$ cat src/rtl/fetch_stage.sv
// Instruction-fetch stage: owns the PC, keeps one request outstanding to the
// instruction memory and fills the IF/ID register for decode.
module fetch_stage #(
  parameter int unsigned     XLEN      = 32,
  parameter logic [XLEN-1:0] RESET_PC  = '0,
  parameter int unsigned     PC_STEP   = 4,
  parameter logic [31:0]     NOP_INSTR = 32'h0000_0000
) (
  input  logic            clk,
  input  logic            reset,
  input  logic            stall_i,
  input  logic            redirect_i,
  input  logic [XLEN-1:0] redirect_pc_i,
  output logic            imem_req_o,
  output logic [XLEN-1:0] imem_addr_o,
  input  logic [31:0]     imem_rdata_i,
  input  logic            imem_valid_i,
  output logic            if_id_valid_o,
  output logic [XLEN-1:0] if_id_pc_o,
  output logic [XLEN-1:0] if_id_pc_next_o,
  output logic [31:0]     if_id_instr_o
);

  typedef enum logic [1:0] {ISSUE, WAIT, BUF, DROP} state_t;

  state_t          state;
  logic [XLEN-1:0] pc_q;
  logic [31:0]     instr_buf;
  logic [XLEN-1:0] pc_inc;
  logic [XLEN-1:0] redirect_target;
  logic            accept;
  logic [31:0]     accept_word;

  assign pc_inc          = pc_q + XLEN'(PC_STEP);
  assign redirect_target = {redirect_pc_i[XLEN-1:2], 2'b00};
  assign imem_req_o      = (state == ISSUE);
  assign imem_addr_o     = pc_q;

  // A word reaches IF/ID only when neither a flush nor a stall blocks it;
  // in BUF the word comes from the stall buffer instead of the memory bus.
  always_comb begin
    accept      = 1'b0;
    accept_word = imem_rdata_i;
    if (!redirect_i && !stall_i) begin
      if (state == WAIT && imem_valid_i) begin
        accept = 1'b1;
      end else if (state == BUF) begin
        accept      = 1'b1;
        accept_word = instr_buf;
      end
    end
  end

  always_ff @(posedge clk) begin
    if (reset) begin
      state           <= ISSUE;
      pc_q            <= RESET_PC;
      instr_buf       <= NOP_INSTR;
      if_id_valid_o   <= 1'b0;
      if_id_pc_o      <= '0;
      if_id_pc_next_o <= '0;
      if_id_instr_o   <= NOP_INSTR;
    end else begin
      case (state)
        ISSUE: begin
          if (redirect_i) begin
            pc_q  <= redirect_target;
            state <= DROP;
          end else begin
            state <= WAIT;
          end
        end
        WAIT: begin
          if (imem_valid_i && redirect_i) begin
            pc_q  <= redirect_target;
            state <= ISSUE;
          end else if (imem_valid_i && stall_i) begin
            instr_buf <= imem_rdata_i;
            state     <= BUF;
          end else if (imem_valid_i) begin
            pc_q  <= pc_inc;
            state <= ISSUE;
          end else if (redirect_i) begin
            pc_q  <= redirect_target;
            state <= DROP;
          end
        end
        BUF: begin
          if (redirect_i) begin
            pc_q  <= redirect_target;
            state <= ISSUE;
          end else if (!stall_i) begin
            pc_q  <= pc_inc;
            state <= ISSUE;
          end
        end
        DROP: begin
          // The stale response must drain before the new target is requested.
          if (redirect_i) pc_q <= redirect_target;
          if (imem_valid_i) state <= ISSUE;
        end
        default: state <= ISSUE;
      endcase

      if (redirect_i) begin
        if_id_valid_o <= 1'b0;
        if_id_instr_o <= NOP_INSTR;
      end else if (!stall_i) begin
        if (accept) begin
          if_id_valid_o   <= 1'b1;
          if_id_pc_o      <= pc_q;
          if_id_pc_next_o <= pc_inc;
          if_id_instr_o   <= accept_word;
        end else begin
          if_id_valid_o <= 1'b0;
          if_id_instr_o <= NOP_INSTR;
        end
      end
    end
  end

endmodule

$ cat config.mk
export PLATFORM = asap7
export DESIGN_NAME = fetch_stage
export DESIGN_NICKNAME = d
export VERILOG_FILES = /design/src/rtl/fetch_stage.sv
export SDC_FILE = /design/constraint.sdc
export NUM_CORES = 1
export LEC_CHECK = 0
export BUFFER_PORTS_ARGS = -buffer_cell BUFx2_ASAP7_75t_R
export CELL_PAD_IN_SITES_DETAIL_PLACEMENT = 0
export CELL_PAD_IN_SITES_GLOBAL_PLACEMENT = 1
export CORE_ASPECT_RATIO = 2
export CORE_MARGIN = 1.2
export CORE_UTILIZATION = 43
export CORNER = BC
export CTS_BUF_LIST = BUFx16f_ASAP7_75t_R
export CTS_CLUSTER_DIAMETER = 5
export DETAILED_ROUTE_END_ITERATION = 7
export HOLD_SLACK_MARGIN = 6.0
export PLACE_DENSITY_LB_ADDON = 0.1
export SETUP_SLACK_MARGIN = 50.0
export SYNTH_ARGS = -nofsm -noshare
export SYNTH_HDL_FRONTEND = slang
export SYNTH_SLANG_ARGS = --single-unit
export TNS_END_PERCENT = 5
$ cat constraint.sdc
# times in ps, capacitances in fF
create_clock -name clk -period 260 [get_ports clk]
set_clock_uncertainty 10 [all_clocks]
set_input_delay 52 -clock clk [delete_from_list [all_inputs] [get_ports clk]]
set_output_delay 52 -clock clk [all_outputs]
set_load 10 [all_outputs]
# ---- Yosys cells after proc, flatten, opt, wreduce, memory -nomap -nowiden
# Cells that the tools add are included.
dict set report word_totals {
  rom_bits 0
  mem_count 0
  latch_bits 0
  mem_bits_rw 0
  reg_bits 163
}
dict set report classes {
  bitwise_logic 3
  n_mux 24
  n_shift 0
  n_reduce_logical 13
  add_sub_neg 1
  div_mod_pow 0
  multipliers 0
  n_lt_le_gt_ge 0
  eq_ne 7
}
# op count
set ops {}
lappend ops {{32-bit 2-to-1 mux} 10}
lappend ops {{32-bit one-hot mux with 3 select lines} 1}
lappend ops {{32-bit by 3-bit adder with 32-bit output (second input constant)} 1}
lappend ops {{2-bit 2-to-1 mux} 8}
lappend ops {{3-bit AND reduction} 3}
lappend ops {{2-bit one-hot mux with 4 select lines} 1}
lappend ops {{3-bit inequality test (second input constant)} 2}
lappend ops {{5-bit by 3-bit inequality test with 1-bit output (second input constant)} 1}
lappend ops {{2-bit equality test (second input constant)} 2}
lappend ops {{1-bit logical AND} 4}
lappend ops {{1-bit 2-to-1 mux} 4}
lappend ops {{2-bit OR reduction} 2}
lappend ops {{1-bit inverter} 3}
lappend ops {{2-bit by 1-bit equality test with 1-bit output (second input constant)} 1}
lappend ops {{1-bit zero test} 2}
lappend ops {{2-bit zero test} 1}
lappend ops {{2-bit inequality test (second input constant)} 1}
lappend ops {{2-bit AND reduction} 1}

# ---- Depth between registers and ports, before layout
# Gate-level depths: netlist of run 1.
dict set report logic_depth {
  depth_word 5
  depth_mapped 8
  depth_no_buf 6
}

# ---- Worst setup path after synthesis of run 1
# Ideal clock, no wire load.
dict set report synth_path {
  path_kind {input -> register}
  from {input port redirect_i}
  to {register if_id_instr_o[14]}
  path_slack_ps 28.1
  cell_stages 8
  t_arrival_ps 215.6
  cell_sequence {BUFx2 > OR2x2 > OR3x1 > BUFx3 > BUFx2 > AO21x1 > AO22x1 > AND2x2}
}
dict set report synth_via {
  elab_chain_cells 4
  elab_cells_between_ends 6
}
# item line_no
set synth_lines {}
lappend synth_lines {{start: declaration} 12} ;# input logic redirect_i,
lappend synth_lines {{1-bit zero test} 44} ;# if (!redirect_i && !stall_i) begin
lappend synth_lines {{1-bit logical AND} 44}
lappend synth_lines {{32-bit 2-to-1 mux or 1-bit 2-to-1 mux (tied branches)} 44}
lappend synth_lines {{32-bit 2-to-1 mux} 109} ;# if (accept) begin
lappend synth_lines {{end signal: assignment} 113} ;# if_id_instr_o <= accept_word;
lappend synth_lines {{end: declaration} 21} ;# output logic [31:0] if_id_instr_o
# Parallel ways exist; a longest one is shown, timed or not.
# A chain may end at the register's enable or synchronous reset.

# ---- Final worst setup path of run 1
dict set report layout_path {
  from {register pc_q[5] (netlist: imem_addr_o[5])}
  to {register pc_q[20] (netlist: imem_addr_o[20])}
}
dict set report layout_via {
  elab_chain_cells 5
  elab_cells_between_ends 7
}
# item line_no
set layout_lines {}
lappend layout_lines {{start: declaration} 27} ;# logic [XLEN-1:0] pc_q;
lappend layout_lines {{start signal: assignment} 67} ;# pc_q <= redirect_target;
lappend layout_lines {{start signal: assignment} 75} ;# pc_q <= redirect_target;
lappend layout_lines {{start signal: assignment} 81} ;# pc_q <= pc_inc;
lappend layout_lines {{32-bit by 3-bit adder with 32-bit output *} 34} ;# assign pc_inc = pc_q + XLEN'(PC_STEP);
lappend layout_lines {{32-bit 2-to-1 mux} 80} ;# end else if (imem_valid_i) begin
lappend layout_lines {{32-bit 2-to-1 mux} 77} ;# end else if (imem_valid_i && stall_i) begin
lappend layout_lines {{32-bit 2-to-1 mux} 74} ;# if (imem_valid_i && redirect_i) begin
lappend layout_lines {{32-bit one-hot mux with 3 select lines *} 64} ;# case (state)
# Every way passes the cells marked *; elsewhere a longest branch is shown, timed or not. The select of a mux whose other input is x is not followed.

==> results.md, run 1 <==
- CTS tree: done
- Drt total wl: 2780 um
- Detailed Place HPWL: 2020 um
- Max stage delay on crit path: about 45 ps
- DRC viols: 0
- CP required: around 290 ps
- Post-layout util: between 50 and 60%
- Worst Hold Depth: 3
- Top_reg_cell synth: DFFHQNx1
- Die area: 344.1 um2
- CP Cell Sequence: OR5x1 -> OR4x2 -> OR3x2 -> OAI22x1 -> AO221x1 -> OA211x2
- TritonCTS Buffers: 17
- Total gr overflow: 0
- Relative slew slack: a little under two thirds
- Vias in the first global route: 7809
- Setup TNS: 0 ps
- Die Ht: 25.06 um
- DR WL/cell: 2.222 um
- Reg2Reg Capture Point: imem_addr_o[20]$_SDFFE_PP0P_
- Sink Count: 161
- Final hold viol count: 0
- Hold Crit Class: input pin to register
- Flop2flop setup slack: ~26 ps
- Worst R2R Start: imem_addr_o[5]$_SDFFE_PP0P_
- RSZ-0062 raised after global routing: true
- CP Class: register to register
- Number of iterations in the first detailed-routing pass: 4
- DR iter-0 viols: around 120
- Largest net degree at the start of global routing: 60
- Most common cell after layout, fill and taps aside: BUFx2
- Worst-margin pin slew: 116.9 ps
- Sequential fraction of the synthesis area: 42.52%
- Area Growth Syn to Fin: 24.32%
- Worst Hold End: imem_addr_o[6]$_SDFFE_PP0P_
- CTS clock-pin slew for the worst setup and hold paths: 10 ps
- Post-Synthesis Cells: 871
- Fill cells: 1451
- Slew Limit Fails: 0
- Row count: 83
- Most frequent cells in the layout: 202 x BUFx2, 161 x DFFHQNx1, 141 x INVx1
- Hold Crit Start: redirect_pc_i[6]
- Synth Area per Inst: 0.1268 um2
- Count of input and output buffers: ~200
- Total Routing Usage GR: about a tenth
- Clock Path Buffers: 2
- Syn Std Cell Area: 110.4 um2
- Maximum clock rate: 4280 MHz
- RePlAce Congestion: 0.5237
- Skew-Pair Late Insertion Delay: approximately 49 ps
- H-tree depth: 4
- Finished Layout Cells: 1251
- Synth async-reset ratio: 0%
- Placed insts: 1205
- Power Density: 18570 nW/um2
- Top delay family on crit path: simple AND/OR/NAND/NOR gates
- Core area: 252.9 um2
- Final Critical Period: 233.6 ps
- Leakage dissipation: just under 0.09 uW
- Total power: between 2000 and 3000 uW
- Final nets: between 1000 and 1500
- WP data arrival: 260 ps
- CTS root buf: BUFx16f
- First-pass GRT wire length: 4250 um
- Status: completed
- Worst Path Max Fanout: 6
- Final setup violation count: 0
- DIE WIDTH: 13.73 um
- Vias: 8323
- # IOs: 199
- Pre-CTS WS: 19.93 ps
- Period Utilization, post-route: 89.86%
- Unique cell type count in the Yosys netlist: 34
- Share of layout cells above drive strength 1: 43.41%
- Antenna viol nets, final: 0
- Peak supply drop: ~13 mV
- Seq cells post-synth: 161
- Starting Density: approximately 44%
- Yosys warnings: 1
- Max cap viols: 0
- Ant. Diodes: 0
- R2r worst-path depth: 6
- Vias/cell: 6.653
- Worst setup SP type: register
- CP max-delay cell: DFFHQNx1
- Setup ws final: 26.37 ps
- Syn Nets: 940
- CP Capture Type: register
- Buf+Inv Stages, Crit Path: 0
## worst min-delay path: stages
cell and delay [ps]:
BUFx2 11, AOI22x1 7, AOI21x1 7
## cells by family after synthesis
group	count (synthesis)	synth area share [%]
AOI/OAI and AO/OA	245	25.46
xor gates and xnor gates	14	2.047
buffers and inverters	212	10.47
DFF	161	42.52
and+or+nand+nor	239	19.50
## metal layers
layer	part of all wire (%)	wire, um	GRT usage, %
M7	0	0	0
M6	0	0	0
M5	3.2	90	2.669
M4	9.2	256	4.619
M3	51	1411	21.09
M2	37	1021	19.65
## final cells by class
type / instances / area [um2] / area share, %
Multi-Input combinational cell: 498 / 52.18 / 38.01
Sequential cell: 161 / 46.95 / 34.20
Timing Repair Buffer: 253 / 20.24 / 14.74
Inverter: 141 / 6.182 / 4.503
Clock buffer: 18 / 5.774 / 4.206
Tap cell: 166 / 4.841 / 3.526
Clock inverter: 14 / 1.108 / 0.8072
## flip-flops by register name, indices dropped and copies added, names as in the netlist
register and cells:
if_id_valid_o 1, instr_buf 32, if_id_pc_o 32, if_id_instr_o 32, state 2, if_id_pc_next_o 30, imem_addr_o 32
## where the power goes
| part | leakage, uW | internal, uW | total [uW] | switching [uW] |
|---|---|---|---|---|
| registers | 0.0264 | 994 | 1020 | 24.8 |
| clock network | 0.00665 | 660 | 1100 | 442 |
| logic | 0.0564 | 161 | 429 | 267 |
| total | 0.0894 | 1810 | 2550 | 734 |
## through the flow
stage | area, um2 | hold WS [ps]
after floorplan | 110.8 | 24.12
after global placement | 128.9 | 25.52
after detailed placement | 128.9 | 25.40
after CTS | 137.1 | 7.011
after global routing | 137.3 | 10.12
final | 137.3 | 10.16
## how the worst max path moves through the flow
stage	startpoint	to	slack, ps	depth (start not counted)
6_report	imem_addr_o[5]$_SDFFE_PP0P_	imem_addr_o[20]$_SDFFE_PP0P_	26	6
5_1_grt	imem_addr_o[5]$_SDFFE_PP0P_	imem_addr_o[20]$_SDFFE_PP0P_	25	6
4_1_cts	imem_addr_o[5]$_SDFFE_PP0P_	imem_addr_o[20]$_SDFFE_PP0P_	31	6
3_5_place_dp	imem_valid_i	imem_addr_o[12]$_SDFFE_PP0P_	20	8
3_3_place_gp	imem_valid_i	imem_addr_o[14]$_SDFFE_PP0P_	20	8
2_1_floorplan	imem_addr_o[3]$_SDFFE_PP0P_	imem_addr_o[20]$_SDFFE_PP0P_	30	7
## what timing repair did
item                                    in CTS  in global routing
endpoints found under the setup margin     114                158
setup buffers                                8                  0
hold buffers                                 6                  0
endpoints found under the hold margin        6                  0
gates resized for setup                      2                  3
pin swaps                                    8                  1
## cell usage after synthesis, drive strengths merged, types with 9 or more instances
cell	n	area share [%]
AO21	53	4.2
AND2	53	4.3
NAND2	83	6.6
OR4	9	0.85
NOR2	44	3.5
INV	141	5.6
OR2	12	1.0
OAI21	15	1.6
AO22	36	4.3
OR3	29	2.3
OA211	83	8.8
AOI21	16	1.7
DFFHQN	161	43
XNOR2	14	2.0
BUF	71	4.9
OA21	14	1.3
Power figures use the tool's default switching activity.
==> run 2: changes to the inputs <==
Settings changed: PLACE_DENSITY from default to 0.8, PLACE_DENSITY_LB_ADDON 0.1 to default.
Clock period 260 ps to 220 ps, I/O delays scaled along.
==> run 2 against run 1 <==
The flow now finishes with violations (negative setup slack). Critical path type unchanged. Worst hold slack got worse by 0.38 ps. Sequential share of layout area shrank 5.6 points. Sequential power up 19%. First-iteration DRC count decreased by 12%. Cell count rose by 6.8%. Global-route usage grew 0.33 points. Critical path depth did not move. Register-to-register slack worse by 31 ps. Via count increased by 6.0%.
==> results.md, run 2 (synthesized netlist as in run 1, its figures left out) <==
- Status: complete, but fails checks
- Failing checks: negative setup slack
- Most frequent cells in the layout: 159 x DFFHQNx1, 155 x BUFx6f, 91 x BUFx2
- Worst-margin pin slew: 74.76 ps (-42.18 ps)
- Buf+Inv Stages, Crit Path: 0 (unchanged)
- RSZ-0062 raised after global routing: true
- Worst Hold End: instr_buf[0]$_SDFFE_PP0P_
- Row count: 83 (unchanged)
- Die Ht: 25.06 um (unchanged)
- Detailed Place HPWL: 2100 um (+3.9%)
- Reg2Reg Capture Point: imem_addr_o[24]$_SDFFE_PP0P_
- Worst R2R Start: imem_addr_o[5]$_SDFFE_PP0P_
- Maximum clock rate: 4443 MHz (+3.8%)
- Relative slew slack: 76.64% (+13 points)
- Ant. Diodes: 0 (unchanged)
- CP required: 253 ps (-33 ps)
- Drt total wl: 2973 um (+6.9%)
- Largest net degree at the start of global routing: 52 (-13%)
- Hold Crit Start: imem_rdata_i[0]
- R2r worst-path depth: 6 (unchanged)
- Fill cells: 1233 (-15%)
- # IOs: 199 (unchanged)
- Clock Path Buffers: 2 (unchanged)
- CP Capture Type: register
- TritonCTS Buffers: 17 (unchanged)
- CP max-delay cell: OR4x2
- Worst Path Max Fanout: 6 (unchanged)
- DIE WIDTH: 13.73 um (unchanged)
- Leakage dissipation: 0.1285 uW (+44%)
- Top delay family on crit path: simple AND/OR/NAND/NOR gates
- DR WL/cell: 2.225 um (+0.14%)
- H-tree depth: 4 (unchanged)
- Power Density: 19470 nW/um2 (+4.8%)
- Worst Hold Depth: 2 (-1)
- RePlAce Congestion: 0.5379 (+2.7%)
- CTS clock-pin slew for the worst setup and hold paths: 11 ps (about the same)
- Area Growth Syn to Fin: 48.99%
- Final nets: 1226 (+7.4%)
- Share of layout cells above drive strength 1: 62.39% (+19 points)
- Final setup violation count: 4 (+4)
- Die area: 344.1 um2 (unchanged)
- Hold Crit Class: input pin to register
- Count of input and output buffers: 196 (unchanged)
- Core area: 252.9 um2 (unchanged)
- WP data arrival: 258 ps (-2 ps)
- Setup TNS: -8.638 ps (-8.638 ps)
- Number of iterations in the first detailed-routing pass: 5 (+1)
- First-pass GRT wire length: 4403 um (+3.6%)
- Total gr overflow: 0 (unchanged)
- Starting Density: 43.66% (unchanged)
- Sink Count: 161 (unchanged)
- Total Routing Usage GR: 10.20% (+0.33 points)
- Peak supply drop: 13.83 mV (+8.2%)
- Vias: 8825 (+6.0%)
- CTS tree: done
- Post-layout util: 65.04% (+11 points)
- DRC viols: 0 (unchanged)
- Flop2flop setup slack: -5 ps (-31 ps)
- Most common cell after layout, fill and taps aside: DFFHQNx1
- Period Utilization, post-route: 102.3% (+12 points)
- Final hold viol count: 0 (unchanged)
- DR iter-0 viols: 105 (-12%)
- Antenna viol nets, final: 0 (unchanged)
- Worst setup SP type: register
- Vias/cell: 6.606 (-0.71%)
- Max stage delay on crit path: 41 ps (-4 ps)
- CP Class: register to register
- Vias in the first global route: 8215 (+5.2%)
- Final Critical Period: 225.1 ps (-8.547 ps)
- Max cap viols: 0 (unchanged)
- Skew-Pair Late Insertion Delay: 49 ps (about the same)
- CP Cell Sequence: OR5x1 -> OR4x2 -> NOR2x1 -> XNOR2x2 -> OA21x2 -> OA211x2
- Setup ws final: -5.084 ps (-31.45 ps)
- Slew Limit Fails: 0 (unchanged)
- CTS root buf: BUFx16f
## run 2: worst max-delay path by stage
stage,startpoint,endpoint,slack [ps],depth (start not counted)
2_1_floorplan,imem_addr_o[3]$_SDFFE_PP0P_,imem_addr_o[20]$_SDFFE_PP0P_,-10,7
3_3_place_gp,imem_addr_o[9]$_SDFFE_PP0P_,imem_addr_o[24]$_SDFFE_PP0P_,-8,6
3_5_place_dp,imem_addr_o[9]$_SDFFE_PP0P_,imem_addr_o[24]$_SDFFE_PP0P_,-9,6
4_1_cts,imem_addr_o[5]$_SDFFE_PP0P_,imem_addr_o[20]$_SDFFE_PP0P_,-1,6
5_1_grt,imem_addr_o[5]$_SDFFE_PP0P_,imem_addr_o[24]$_SDFFE_PP0P_,-7,6
6_report,imem_addr_o[5]$_SDFFE_PP0P_,imem_addr_o[24]$_SDFFE_PP0P_,-5,6
## run 2: area by class of cell
| type | count | area (um2) | share of cell area, % |
|---|---|---|---|
| tap | 166 | 4.841 | 2.942 |
| multi-input combinational | 498 | 56.75 | 34.49 |
| inverter | 141 | 7.713 | 4.688 |
| sequential | 161 | 46.98 | 28.56 |
| clock inverter | 13 | 0.8019 | 0.4875 |
| timing repair buffer | 338 | 41.33 | 25.13 |
| clock buffer | 19 | 6.094 | 3.705 |
## run 2: timing repair
action,in CTS,in global routing
hold endpoints to repair,25,0
pin swaps,196,139
hold buffers,25,0
setup buffers,8,20
cloned,0,7
endpoints found under the setup margin,288,284
gates resized for setup,519,162
## run 2: metrics by stage
| step | hold WS (ps) | cell area [um2] | power [uW] | setup slack (ps) | cells |
|---|---|---|---|---|---|
| 2_1_floorplan | 24.12 | 110.8 | 1618 | -10.14 | 871 |
| 3_3_place_gp | 25.74 | 132.5 | 1759 | -7.636 | 1244 |
| 3_5_place_dp | 25.68 | 132.5 | 1760 | -8.800 | 1244 |
| 4_1_cts | 6.259 | 157.1 | 3167 | -1.145 | 1309 |
| 5_1_grt | 6.061 | 164.5 | 3273 | -7.484 | 1336 |
| 6_report | 9.779 | 164.5 | 3203 | -5.084 | 1336 |
## run 2: report_power, final
part	switching [uW]	leakage [uW]	internal (uW)
logic	369	0.0954	321
clock network	497	0.00667	807
registers	33.1	0.0265	1180
## run 2: per-layer routing
| metal | track usage (%) | routed length (um) |
|---|---|---|
| M7 | 0 | 0 |
| M6 | 0 | 0 |
| M5 | 3.374 | 121 |
| M4 | 3.985 | 256 |
| M3 | 22.37 | 1577 |
| M2 | 19.81 | 1018 |
==> run 3: changes to the inputs <==
Settings changed: ABC_AREA from default to 1.
==> run 3 against run 2 <==
The run now ends clean. Register-to-register slack better by 16 ps. Fmax is 7.7% higher. Sequential share of layout area is 0.19 points higher. Area after synthesis is 16% higher. Total power is 7.3% higher. Flip-flop and latch count stayed put. Critical path type unchanged.
==> results.md, run 3 <==
- Worst-margin pin slew: 152.0 ps (+77.21 ps)
- Skew-Pair Late Insertion Delay: 54 ps (+5 ps)
- M3 GRT Util: 22.39% (about the same)
- Worst Hold Slack: 8.856 ps (-0.9231 ps)
- CP required: 243 ps (-10 ps)
- Final nets: 1429 (+17%)
- Final Critical Period: 208.9 ps (-16.15 ps)
- Flop2flop setup slack: 11 ps (+16 ps)
- WL M4: 249 um (-2.7%)
- Final setup violation count: 0 (-4)
- Sink Count: 161 (unchanged)
- Peak supply drop: 7.358 mV (-47%)
- M2 wire length: 1089 um (+7.0%)
- RePlAce Congestion: 0.5405 (+0.48%)
- Antenna viol nets, final: 0 (unchanged)
- Leakage dissipation: 0.1110 uW (-14%)
- Core area: 292.0 um2 (+15%)
- M3 wire length: 1699 um (+7.7%)
- Max cap viols: 0 (unchanged)
- Vias: 9608 (+8.9%)
- Number of iterations in the first detailed-routing pass: 5 (unchanged)
- Share of layout cells above drive strength 1: 42.30% (-20 points)
- Status: completed
- Relative slew slack: 52.51% (-24 points)
- Count of input and output buffers: 196 (unchanged)
- Hold Crit Start: redirect_pc_i[12]
- Syn Nets: 1163 (+24%)
- CP Capture Type: register
- Seq cells post-synth: 161 (unchanged)
- Slew Limit Fails: 0 (unchanged)
- Max stage delay on crit path: 51 ps (+10 ps)
- Total Routing Usage GR: 9.702% (-0.50 points)
- Unique cell type count in the Yosys netlist: 25 (-26%)
- Setup ws final: 11.06 ps (+16.15 ps)
- Sequential fraction of the synthesis area: 36.70% (-5.8 points)
- Worst Hold Depth: 4 (+2)
- Pre-CTS WS: 7.112 ps (+15.91 ps)
- Cell taking the most area after synthesis: DFFHQNx1
- Die Ht: 26.79 um (+6.9%)
- Finished Layout Cells: 1549 (+16%)
- Final hold viol count: 0 (unchanged)
- Period Utilization, post-route: 94.97% (-7.3 points)
- Placed insts: 1459 (+17%)
- CP max-delay cell: DFFHQNx2
- Synth Area per Inst: 0.1169 um2 (-7.8%)
- # IOs: 199 (unchanged)
- Ranking of synthesized cells by area: DFFHQNx1 37%, NAND2x1 11%, OA21x2 7.7%
- RSZ-0062 raised after global routing: true
- CP Cell Sequence: NOR2x1 -> NAND2x1 -> NOR2x1 -> NAND2x2 -> INVx2 -> BUFx3 -> NOR3x1 -> OAI21x1 -> AOI21x1
- Vias/cell: 6.203 (-6.1%)
- Worst setup SP type: register
- Most frequent cell after synthesis: INVx1
- TritonCTS Buffers: 17 (unchanged)
- Synth top area share: 36.70% (-5.8 points)
- Placed inst area: 147.9 um2 (+12%)
- CTS root buf: BUFx16f
- Setup TNS: 0 ps (+8.638 ps)
- Fin area: 163.9 um2 (-0.38%)
- Yosys warnings: 1 (unchanged)
- First-pass GRT wire length: 4779 um (+8.5%)
- Starting Density: 43.81% (+0.15 points)
- DR WL/cell: 2.017 um (-9.4%)
- Hold Crit Class: input pin to register
- Post-Synthesis Cells: 1094 (+26%)
- Crit path top cell by count: NOR2x1
- Most common cell after layout, fill and taps aside: BUFx2
- R2r worst-path depth: 9 (+3)
- Grt M2 use: 18.59% (-1.2 points)
- Vias in the first global route: 9200 (+12%)
- Worst R2R Start: imem_addr_o[12]$_SDFFE_PP0P_
- Most frequent cells in the layout: 194 x BUFx2, 192 x INVx1, 161 x NAND2x1
- WP data arrival: 232 ps (-26 ps)
- Power Density: 20980 nW/um2 (+7.7%)
- CTS clock-pin slew for the worst setup and hold paths: 13 ps (+2 ps)
- Grt peak-use layer: M3
- Worst Hold End: imem_addr_o[12]$_SDFFE_PP0P_
- Synth async-reset ratio: 0% (unchanged)
- Clock Path Buffers: 2 (unchanged)
- Ant. Diodes: 0 (unchanged)
- Drt total wl: 3124 um (+5.1%)
- Total gr overflow: 0 (unchanged)
- Synth top cells by count: 205 x INVx1, 168 x NAND2x1, 161 x DFFHQNx1
- Die area: 391.0 um2 (+14%)
- CTS tree: done
- Top_reg_cell synth: DFFHQNx1
- CP Class: register to register
- DRC viols: 0 (unchanged)
- Worst Path Max Fanout: 4 (-2)
- Detailed Place HPWL: 2317 um (+10%)
- Grt M4 use: 3.004% (-0.98 points)
- Reg2Reg Capture Point: imem_addr_o[15]$_SDFFE_PP0P_
- Syn Std Cell Area: 127.9 um2 (+16%)
- DR iter-0 viols: 104 (-0.95%)
- H-tree depth: 4 (unchanged)
- Largest net degree at the start of global routing: 45 (-13%)
- Row count: 89 (+7.2%)
- DIE WIDTH: 14.60 um (+6.3%)
- Maximum clock rate: 4786 MHz (+7.7%)
- Area Growth Syn to Fin: 28.12%
[run 3: cell count changes in the layout (fill, tap and decap cells not counted), moves of 66 or more]
cell	change
NAND2x1	+130
BUFx6f	-126
INVx1	+123
BUFx2	+103
OA21x2	+83
AOI21x1	+66
[run 3: worst max-delay path, delay by kind of cell (launching register included)]
family	cells	cell delay (ps)
and+or+nand+nor	5	79
DFF	1	51
buffers and inverters	2	25
AOI/OAI and AO/OA	2	19
[run 3: worst max-delay path by stage]
| stage | depth (start not counted) | end | slack, ps | from |
|---|---|---|---|---|
| 6_report | 9 | imem_addr_o[15]$_SDFFE_PP0P_ | 11 | imem_addr_o[12]$_SDFFE_PP0P_ |
| 4_1_cts | 10 | if_id_pc_next_o[25]$_SDFFE_PP0P_ | 13 | state[1]$_SDFFE_PP0P_ |
| 3_3_place_gp | 9 | imem_addr_o[28]$_SDFFE_PP0P_ | 8 | state[1]$_SDFFE_PP0P_ |
| 3_5_place_dp | 9 | imem_addr_o[28]$_SDFFE_PP0P_ | 7 | state[1]$_SDFFE_PP0P_ |
| 2_1_floorplan | 9 | if_id_pc_o[10]$_SDFFE_PP0P_ | 13 | state[1]$_SDFFE_PP0P_ |
| 5_1_grt | 9 | imem_addr_o[15]$_SDFFE_PP0P_ | 7 | imem_addr_o[12]$_SDFFE_PP0P_ |
[run 3: stage by stage]
step	utilization (%)	power [uW]
detailed placement	50.66	2010
finish	56.13	3438
floorplan	-	1859
global placement	50.66	2008
global route	56.13	3520
CTS	55.30	3436
[run 3: per-layer routing]
metal / up-vias / part of all wire, %
M1: 3948 / -
M2: 5113 / 35
M3: 451 / 54
M4: 96 / 8.0
M5: 0 / 2.7
M6: 0 / 0
M7: - / 0
[run 3: kinds of logic after synthesis]
logic type | Yosys count | synth area share [%]
XOR/XNOR | 8 | 1.003
buffers and inverters | 282 | 11.93
AO/OA/AOI/OAI | 345 | 28.64
flip-flops | 161 | 36.70
AND/OR/NAND/NOR | 298 | 21.71
[run 3: final cells by class]
class                           instances  area [um2]
Fill cell                            1699       128.1
Multi-Input combinational cell        651       66.24
Sequential cell                       161       47.11
Timing Repair Buffer                  314       28.04
Inverter                              215       10.00
Clock buffer                           21       6.736
Tap cell                              178       5.190
Clock inverter                          9      0.5686
[run 3: report_power, final]
part | switching [uW] | internal (uW) | total [uW]
sequential | 40.1 | 1200 | 1240
combinational | 496 | 315 | 811
clock | 497 | 885 | 1380
[run 3: timing repair]
item | 4_1_cts | 5_1_grt
pin swaps | 17 | 11
endpoints found under the hold margin | 13 | 0
resized for setup | 75 | 30
gates cloned | 2 | 2
endpoints found under the setup margin | 287 | 287
setup buffers | 31 | 12
hold buffers | 13 | 0
